<file path="src/rtl/uart_rx.sv">
// uart_rx: 8N1 UART receiver, LSB first, idle-high line.
// Samples the synchronised line at mid-bit from a cycle counter. Each byte is
// presented with a single-cycle data_valid strobe. A low stop bit gives a
// single-cycle frame_error strobe instead.
//
// Ports:
//   clk         system clock, rising edge
//   rst_n       synchronous reset, active-low
//   input_rx    asynchronous serial line (idle high)
//   data_byte   last correctly framed byte; holds until the next good frame
//   data_valid  one-cycle pulse: data_byte updated this cycle
//   frame_error one-cycle pulse: stop bit sampled low
//   busy        high whenever the receiver is not idle
module uart_rx #(
  parameter int unsigned clk_freq = 10000000,
  parameter int unsigned baudrate = 115200
) (
  input  logic       clk,
  input  logic       rst_n,
  input  logic       input_rx,
  output logic [7:0] data_byte,
  output logic       data_valid,
  output logic       frame_error,
  output logic       busy
);

  localparam int unsigned CPB  = clk_freq / baudrate;
  localparam int unsigned HALF = CPB / 2;
  localparam logic [24:0] CPB_M1  = 25'(CPB - 1);
  localparam logic [24:0] HALF_M1 = 25'(HALF - 1);

  typedef enum logic [2:0] {
    S_IDLE,
    S_START,
    S_DATA,
    S_STOP,
    S_WAIT_HIGH
  } state_t;

  state_t      state_q, state_d;
  logic        rx_meta_q, rx_s_q;
  logic [24:0] clk_count_q, clk_count_d;
  logic [2:0]  bit_index_q, bit_index_d;
  logic [7:0]  shift_q, shift_d;
  logic [7:0]  data_byte_q, data_byte_d;
  logic        data_valid_q, data_valid_d;
  logic        frame_error_q, frame_error_d;

  always_ff @(posedge clk) begin
    if (!rst_n) begin
      rx_meta_q     <= 1'b1;
      rx_s_q        <= 1'b1;
      state_q       <= S_IDLE;
      clk_count_q   <= '0;
      bit_index_q   <= '0;
      shift_q       <= '0;
      data_byte_q   <= '0;
      data_valid_q  <= 1'b0;
      frame_error_q <= 1'b0;
    end else begin
      rx_meta_q     <= input_rx;
      rx_s_q        <= rx_meta_q;
      state_q       <= state_d;
      clk_count_q   <= clk_count_d;
      bit_index_q   <= bit_index_d;
      shift_q       <= shift_d;
      data_byte_q   <= data_byte_d;
      data_valid_q  <= data_valid_d;
      frame_error_q <= frame_error_d;
    end
  end

  always_comb begin
    state_d       = state_q;
    clk_count_d   = clk_count_q + 25'd1;
    bit_index_d   = bit_index_q;
    shift_d       = shift_q;
    data_byte_d   = data_byte_q;
    data_valid_d  = 1'b0;
    frame_error_d = 1'b0;
    unique case (state_q)
      S_IDLE: begin
        clk_count_d = '0;
        if (!rx_s_q) state_d = S_START;
      end
      S_START: begin
        if (clk_count_q == HALF_M1) begin
          clk_count_d = '0;
          if (!rx_s_q) begin
            state_d     = S_DATA;
            bit_index_d = '0;
          end else begin
            state_d = S_IDLE;
          end
        end
      end
      S_DATA: begin
        // Counter restarts after every bit sample so each bit period is
        // measured from the previous sample point.
        if (clk_count_q == CPB_M1) begin
          clk_count_d = '0;
          shift_d     = {rx_s_q, shift_q[7:1]};
          bit_index_d = bit_index_q + 3'd1;
          if (bit_index_q == 3'd7) state_d = S_STOP;
        end
      end
      S_STOP: begin
        if (clk_count_q == CPB_M1) begin
          clk_count_d = '0;
          if (rx_s_q) begin
            data_byte_d  = shift_q;
            data_valid_d = 1'b1;
            state_d      = S_IDLE;
          end else begin
            frame_error_d = 1'b1;
            state_d       = S_WAIT_HIGH;
          end
        end
      end
      S_WAIT_HIGH: begin
        // A held-low (break) line must go high before a new frame can start.
        clk_count_d = '0;
        if (rx_s_q) state_d = S_IDLE;
      end
      default: begin
        clk_count_d = '0;
        state_d     = S_IDLE;
      end
    endcase
  end

  assign data_byte   = data_byte_q;
  assign data_valid  = data_valid_q;
  assign frame_error = frame_error_q;
  assign busy        = (state_q != S_IDLE);

endmodule

</file>
<file path="config.mk">
export PLATFORM = asap7
export DESIGN_NAME = uart_rx
export DESIGN_NICKNAME = d
export VERILOG_FILES = /design/src/rtl/uart_rx.sv
export SDC_FILE = /design/constraint.sdc
export NUM_CORES = 1
export LEC_CHECK = 0
export BUFFER_PORTS_ARGS = -buffer_cell BUFx2_ASAP7_75t_R
export CAP_MARGIN = 15
export CORE_AREA = 1 1 9 11.1
export CORNER = BC
export DETAILED_ROUTE_END_ITERATION = 16
export DIE_AREA = 0 0 10 12.1
export RECOVER_POWER = 50
export SLEW_MARGIN = 20
export SYNTH_ARGS = -nofsm -noshare
export SYNTH_HDL_FRONTEND = slang
export SYNTH_SLANG_ARGS = --single-unit
export TNS_END_PERCENT = 5
</file>
<file path="constraint.sdc">
# times in ps, capacitances in fF
create_clock -name clk -period 610 [get_ports clk]
set_clock_uncertainty 5 [all_clocks]
set_input_delay 30.5 -clock clk [delete_from_list [all_inputs] [get_ports clk]]
set_output_delay 30.5 -clock clk [all_outputs]
set_load 0.5 [all_outputs]
</file>
==> results_dict.tcl, run 1 <==
set metrics [dict create \
    cp.required_ps 640 \
    drive_gt1_frac 0.2652 \
    critPathMaxFanout 7 \
    grt_pass1_wl_um 883 \
    grt_usage 0.05441 \
    synth_nets 273 \
    avgSynthCellArea_um2 0.1273 \
    grt_pass1_vias 2104 \
    root_buffer "BUFx2" \
    slew_headroom 0.6751 \
    multiInputGateArea_um2 17.03 \
    cts_sinks 51 \
    cts_buffers 5 \
    synth.largest_area_cell "DFFHQNx1" \
    port-buffer-count 13 \
    finalSetupViolations 0 \
    initial_utilization 0.4335 \
    row_count 37 \
    hold_violations 0 \
    p_leak_nw 23.44 \
    nets 281 \
    vias_per_cell 6.241 \
    drt-initial-drc-count 70 \
    synthToLayoutAreaGrowth_pct 8.735 \
    overflow 0 \
    fmax_mhz 3712 \
    diodes 0 \
    mostFrequentLayoutCell "DFFHQNx1" \
    worst_setup_path_end_kind "flip-flop" \
    clockBufferDepth 2 \
    layout_common_cells "DFFHQNx1 (51), INVx1 (35), AND3x1 (32), NAND2x1 (27), OA211x2 (22)" \
    yosys_register_bits 51 \
    min_from "input_rx" \
    maxCapViolCount 0 \
    crit_arrival_ps 299 \
    seqCellArea_um2 14.87 \
    fillCellCount 445 \
    start_kind "flip-flop" \
    worstReg2RegStart "clk_count_q[0]" \
    coreArea_um2 79.30 \
    fin_crit_sh 0.4416 \
    hold_class "input port to flip-flop" \
    wl_m4_um 21 \
    wl_per_cell_um 1.433 \
    ant_nets 0 \
    die_x_um 10 \
    yosysTopAreaCellShare 0.4326 \
    synth.cell_area_um2 34.38 \
    wirelength_m2_um 220 \
    grt_max_degree 29 \
    fin_crit_ps 269.4 \
    ys_warn_count 1 \
    p_per_area_nw_per_um2 7014 \
    clock_latency_ps 44 \
    ioPinCount 14 \
    drtPass1Iterations 4 \
    final_util 0.4714 \
    syn_inst 270 \
    cts_tree "built" \
    cts_resized 0 \
    synth_area_leaders "DFFHQNx1 (43%), AND3x1 (8.1%), OA211x2 (7.5%)" \
    ir_worst_vdd_mv 1.556 \
    status "finished, final reports clean" \
    drc 0 \
    path_clk_slew_ps 35 \
    place_congestion 0.5114 \
    rsz0062_at_grt "no" \
    synth.distinct_cells 25 \
    m3_length_um 253 \
    criticalPathCategory "flip-flop to flip-flop" \
    htree_levels 2 \
    dieArea_um2 121.0 \
    cp-startpoint "clk_count_q[0]" \
    setup_tns_ps 0 \
    slew_viol_final 0 \
    die_y_um 12.10 \
    tightest_slew_ps 104.0 \
    vias 2203 \
    routed_wl_um 506 \
    dp_hpwl_um 362.1 \
    ys_seq_area_frac 0.4326 \
    top_layer "M5" \
]
area by class of cell:
cell class              instances  share of cell area
multi-input cells             171              0.4555
flip-flops and latches         51              0.3978
well taps                      74             0.05772
inverters                      35             0.04095
repair buffers                 14             0.02730
clock buffers                   6             0.01599
clock inverters                 2            0.004680
metrics by stage:
| step | instance area (um2) | std cells | setup slack, ps | power, mW | hold WS, ps |
|---|---|---|---|---|---|
| after floorplan | 34.38 | 270 | 350.9 | 0.1957 | 25.38 |
| after global placement | 36.54 | 344 | 343.5 | 0.1993 | 25.89 |
| after detailed placement | 36.54 | 344 | 340.3 | 0.1988 | 25.65 |
| after CTS | 37.38 | 353 | 339.9 | 0.2634 | 4.027 |
| after global routing | 37.38 | 353 | 332.9 | 0.2706 | 2.618 |
| final | 37.38 | 353 | 340.6 | 0.2622 | 4.584 |
worst max-delay path, stage by stage (launching register included):
cell and delay (ps):
DFFHQNx1 55, OR5x1 45, OR4x2 44, OR3x2 33
OR5x1 38, XOR2x2 27, AND2x4 13
metal layers:
metal / track usage / vias to the layer above
M1: - / 940
M2: 0.1176 / 1193
M5: 0.01576 / 0
M7: 0 / -
M4: 0.01797 / 16
M3: 0.1126 / 54
M6: 0 / 0
synthesized netlist by cell type:
cell type,count
AOI21x1,3
XOR2x2,4
INVx1,35
OR4x2,1
NOR2x1,7
NOR3x1,1
OAI21x1,5
OR5x1,4
AOI22x1,1
AND2x2,7
OR3x2,1
OR2x2,8
OA211x2,22
AO21x1,12
AND3x1,32
DFFHQNx1,51
NAND2x1,27
OR4x1,5
OR3x1,12
BUFx2,13
AOI221x1,1
AND2x4,1
XNOR2x2,2
AND4x1,9
OA21x2,6
timing repair:
item | in CTS | in global routing
hold endpoints to repair | 1 | 0
setup buffers | 0 | 0
hold buffers | 1 | 0
sequential cells by signal (all words and copies together), names as in the netlist:
signal,flops
rx_meta_q,1
data_byte,8
frame_error,1
shift_q,8
rx_s_q,1
bit_index_q,3
clk_count_q,25
state_q,3
data_valid,1
cells by family (layout without fill, tap and decap cells):
kind of cell,after synthesis,in the layout,synth area share
xor+xnor,6,6,0.02799
flops,51,51,0.4326
compound gates,50,50,0.1603
simple gates,115,115,0.3070
buf+inv,48,57,0.07209
path summary, 6_finish.rpt:
path / slack (ps) / endpoint / cells past startpoint
worst max-delay path: 341 / clk_count_q[24] / 6
worst min-delay path: 5 / rx_meta_q / 3
worst max register to register: 341 / clk_count_q[24] / 6
worst min register to register: 27 / rx_s_q / 1
where the power goes:
group	switching, mW	internal (mW)	leakage [nW]
Sequential	0.00747	0.132	8.35
Clock	0.0427	0.0250	0.576
Combinational	0.0328	0.0226	14.5
Power figures use the tool's default switching activity.
==> run 2: changes to the inputs <==
- ABC_AREA: unset -> 1
- CORE_AREA: 1 1 9 11.1 -> 1 1 9.8 12.2
- DIE_AREA: 0 0 10 12.1 -> 0 0 10.8 13.2
- clock period: 610 -> 270 ps (I/O delays scaled with it)
==> results_dict.tcl, run 2 <==
set metrics [dict create \
    htree_levels 2 \
    wirelength_m2_um 257 \
    critPathMaxFanout 17 \
    grt_usage 0.05602 \
    synth_nets 345 \
    cts_tree "built" \
    crit_arrival_ps 269 \
    grt_pass1_wl_um 1041 \
    fin_crit_ps 239.8 \
    path_clk_slew_ps 24 \
    ioPinCount 14 \
    nets 363 \
    grt_pass1_vias 2452 \
    start_kind "flip-flop" \
    initial_utilization 0.4359 \
    asyncSetResetFlopFracSynth 0 \
    clockBufferDepth 2 \
    criticalPathCategory "flip-flop to flip-flop" \
    syn_inst 342 \
    drtPass1Iterations 4 \
    clock_latency_ps 46 \
    fillCellCount 525 \
    wl_per_cell_um 1.352 \
    hold_violations 0 \
    holdPathStages 3 \
    fin_ws_ps 30.19 \
    m3_length_um 308 \
    maxCapViolCount 0 \
    die_x_um 10.80 \
    drive_gt1_frac 0.1884 \
    synth.largest_area_cell "DFFHQNx1" \
    cp.required_ps 299 \
    grt_max_degree 26 \
    ir_worst_vdd_mv 4.017 \
    cts_sinks 51 \
    hold_class "input port to flip-flop" \
    multiInputGateArea_um2 23.75 \
    fin_crit_sh 0.8882 \
    synthToLayoutAreaGrowth_pct 10.26 \
    top_register "clk_count_q" \
    largest_reg_flops 25 \
    mostFrequentLayoutCell "INVx1" \
    yosysMostFrequentCell "INVx1" \
    ys_warn_count 1 \
    synth.distinct_cells 26 \
    vias 2450 \
    tightest_slew_ps 104.9 \
    coreArea_um2 96.84 \
    place_congestion 0.5299 \
    yosysTopAreaCellShare 0.3523 \
    routed_wl_um 599 \
    port-buffer-count 13 \
    diodes 0 \
    post-route-cell-area_um2 46.54 \
    finalSetupViolations 0 \
    status "finished, final reports clean" \
    placed_cell_area_um2 44.98 \
    synth_common_cells "INVx1 (57), NOR2x1 (54), DFFHQNx1 (51), NAND2x1 (41), AOI21x1 (30)" \
    slew_headroom 0.6721 \
    yosys_register_bits 51 \
    worst_setup_path_end_kind "flip-flop" \
    rsz0062_at_grt "no" \
    r2r_cells 9 \
    setup_tns_ps 0 \
    row_count 41 \
    dp_hpwl_um 458.3 \
    p_per_area_nw_per_um2 12040 \
    slew_viol_final 0 \
    avgSynthCellArea_um2 0.1234 \
    seqCellArea_um2 14.87 \
    dieArea_um2 142.6 \
    die_y_um 13.20 \
    fmax_mhz 4170 \
    p_leak_nw 27.15 \
    drc 0 \
    synthFlopType "DFFHQNx1" \
    ant_nets 0 \
    layout_common_cells "INVx1 (58), NOR2x1 (55), DFFHQNx1 (51), NAND2x1 (42), AOI21x1 (30)" \
    overflow 0 \
    ys_seq_area_frac 0.3523 \
    pre_cts_ws_ps 41.61 \
    wl_m4_um 17 \
    synth.cell_area_um2 42.21 \
    post_cts.repair.setup_buffers 0 \
    cts_buffers 5 \
    root_buffer "BUFx4" \
    drt-initial-drc-count 54 \
    synth_area_leaders "DFFHQNx1 (35%), NOR2x1 (11%), NAND2x1 (8.5%)" \
    vias_per_cell 5.530 \
    top_layer "M5" \
]
## run 2: cell count changes after synthesis, moves of 12 or more
cell | before | now
NAND2x1 | 27 | 41
INVx1 | 35 | 57
AOI21x1 | 3 | 30
OA211x2 | 22 | 1
OAI21x1 | 5 | 23
NOR2x1 | 7 | 54
AND3x1 | 32 | 16
OR3x1 | 12 | 0
## run 2: cell type report
| cell class | count | area share |
|---|---|---|
| Sequential cell | 51 | 0.3195 |
| Tap cell | 82 | 0.05138 |
| Inverter | 61 | 0.05858 |
| Clock inverter | 2 | 0.01003 |
| Multi-Input combinational cell | 223 | 0.5103 |
| Clock buffer | 6 | 0.02036 |
| Timing Repair Buffer | 18 | 0.02976 |
## run 2: report_power, final
group | internal, mW | switching (mW)
sequential | 0.286 | 0.00193
combinational | 0.0187 | 0.0405
clock | 0.102 | 0.111
total | 0.407 | 0.153
## run 2: timing repair
action	CTS	global route
hold buffers	4	0
resized for setup	0	0
hold endpoints to repair	16	0
## run 2: through the flow
stage / instances / utilization / hold WS [ps] / total power [mW]
2_1_floorplan: 342 / - / 13.74 / 0.3511
3_3_place_gp: 431 / 0.4645 / 25.40 / 0.3575
3_5_place_dp: 431 / 0.4645 / 25.33 / 0.3574
4_1_cts: 443 / 0.4821 / 1.326 / 0.5650
5_1_grt: 443 / 0.4806 / 2.718 / 0.5762
6_report: 443 / 0.4806 / 3.673 / 0.5604
## run 2: worst max-delay path, cell delays in order (launching register included)
cell and delay [ps]:
DFFHQNx1 52, NAND2x1 21, NOR2x1 11, NAND2x1 19, NOR2x2 14, NAND2x1 15, INVx1 23, NAND2x2 39
OAI21x1 14, AOI21x1 12
## run 2: logic make-up after synthesis
logic type                Yosys count  synth area share
and+or+nand+nor                   144            0.3354
buffers and inverters              68           0.08221
AOI/OAI and AO/OA                  63            0.1693
DFF                                51            0.3523
xor gates and xnor gates           16           0.06079
## run 2: path summary, 6_finish.rpt
check                      start    endpoint  slack, ps
hold / removal             rst_n      rx_s_q          4
hold reg to reg        rx_meta_q      rx_s_q         27
setup reg to reg  clk_count_q[8]  shift_q[0]         30
setup / recovery  clk_count_q[8]  shift_q[0]         30
## run 2: routing by layer
metal,up-vias,global-route usage
M7,-,0
M6,0,0
M5,0,0.01918
M4,15,0.01462
M3,42,0.1157
M2,1306,0.1228
M1,1087,-
==> run 3: changes to the inputs <==
- CORE_AREA: 1 1 9.8 12.2 -> 1 1 9 11.1
- DIE_AREA: 0 0 10.8 13.2 -> 0 0 10 12.1
- PLACE_DENSITY: unset -> 0.73
==> results_dict.tcl, run 3 (same netlist as run 2, synthesis figures left out) <==
set metrics [dict create \
    finalSetupViolations 0 \
    slew_headroom 0.6729 \
    final_cells 435 \
    drive_gt1_frac 0.1911 \
    ant_nets 0 \
    drt-initial-drc-count 38 \
    dieArea_um2 121.0 \
    p_leak_nw 26.73 \
    p_per_area_nw_per_um2 11050 \
    clock_latency_ps 44 \
    row_count 37 \
    m3_length_um 308 \
    slew_viol_final 0 \
    placed_cells 423 \
    grt_max_degree 26 \
    holdPathStages 3 \
    diodes 0 \
    wl_m4_um 23 \
    hold_class "input port to flip-flop" \
    ioPinCount 14 \
    top_layer "M5" \
    initial_utilization 0.5323 \
    fin_ws_ps 27.17 \
    cts_sinks 51 \
    drc 0 \
    vias_per_cell 5.586 \
    start_kind "flip-flop" \
    post_cts.repair.setup_buffers 0 \
    fin_crit_ps 242.8 \
    die_y_um 12.10 \
    routed_wl_um 568 \
    synthToLayoutAreaGrowth_pct 8.912 \
    dp_hpwl_um 445.4 \
    pre_cts_ws_ps 42.00 \
    layout_common_cells "INVx1 (58), NOR2x1 (54), DFFHQNx1 (51), NAND2x1 (42), AOI21x1 (30)" \
    tightest_slew_ps 104.7 \
    die_x_um 10 \
    grt_pass1_wl_um 1027 \
    port-buffer-count 13 \
    grt_usage 0.06407 \
    crit_arrival_ps 271 \
    coreArea_um2 79.30 \
    place_congestion 0.5876 \
    criticalPathCategory "flip-flop to flip-flop" \
    htree_levels 2 \
    setup_tns_ps 0 \
    wl_per_cell_um 1.306 \
    ir_worst_vdd_mv 4.277 \
    cts_tree "built" \
    top_register "clk_count_q" \
    worst_setup_path_end_kind "flip-flop" \
    largest_reg_flops 25 \
    clockBufferDepth 2 \
    critPathMaxFanout 17 \
    fmax_mhz 4118 \
    vias 2430 \
    cts_buffers 5 \
    path_clk_slew_ps 35 \
    hold_violations 0 \
    hold_slack_ps 3.247 \
    cp.required_ps 298 \
    r2r_cells 10 \
    fin_crit_sh 0.8994 \
    maxCapViolCount 0 \
    mostFrequentLayoutCell "INVx1" \
    overflow 0 \
    drtPass1Iterations 3 \
    status "finished, final reports clean" \
    root_buffer "BUFx2" \
    final_util 0.5797 \
    nets 363 \
    wirelength_m2_um 222 \
    rsz0062_at_grt "no" \
    grt_pass1_vias 2489 \
]
-- run 3: worst paths after layout --
path,start,end,slack [ps]
max reg2reg,clk_count_q[0],shift_q[2],27
min reg2reg,rx_meta_q,rx_s_q,25
min,rst_n,rx_s_q,3
max,clk_count_q[0],shift_q[2],27
-- run 3: metal layers --
layer,vias to the layer above,GRT usage
M7,-,0
M6,0,0
M5,0,0.01816
M4,14,0.01865
M3,45,0.1410
M2,1284,0.1308
M1,1087,-
-- run 3: worst max-delay path: stages, from the launching register on --
cell,delay [ps]
DFFHQNx1,57
INVx3,12
NAND2x1,14
NOR2x1,11
NAND2x1,15
NOR2x2,10
NAND2x1,14
INVx1,23
NAND2x2,39
OAI21x1,15
AOI21x1,12
-- run 3: what timing repair did --
item	CTS	global route
gates resized for setup	0	0
endpoints found under the setup margin	0	0
hold endpoints to repair	16	0
hold buffers	4	0
-- run 3: cell type report --
cell class | count | area [um2]
Tap cell | 74 | 2.158
Timing Repair Buffer | 18 | 1.385
Sequential cell | 51 | 14.87
Inverter | 61 | 2.726
Clock buffer | 6 | 0.5978
Multi-Input combinational cell | 223 | 23.81
Clock inverter | 2 | 0.4228
Fill cell | 449 | 33.33
-- run 3: through the flow --
step	area, um2	power [mW]
2_1_floorplan	42.21	0.3511
3_3_place_gp	44.75	0.3572
3_5_place_dp	44.75	0.3575
4_1_cts	46.06	0.5126
5_1_grt	45.97	0.5231
6_report	45.97	0.5081
-- run 3: where the power goes --
part | switching [mW] | internal, mW | leakage [nW]
logic | 0.0403 | 0.0187 | 17.8
registers | 0.00191 | 0.286 | 8.36
clock network | 0.102 | 0.0586 | 0.621
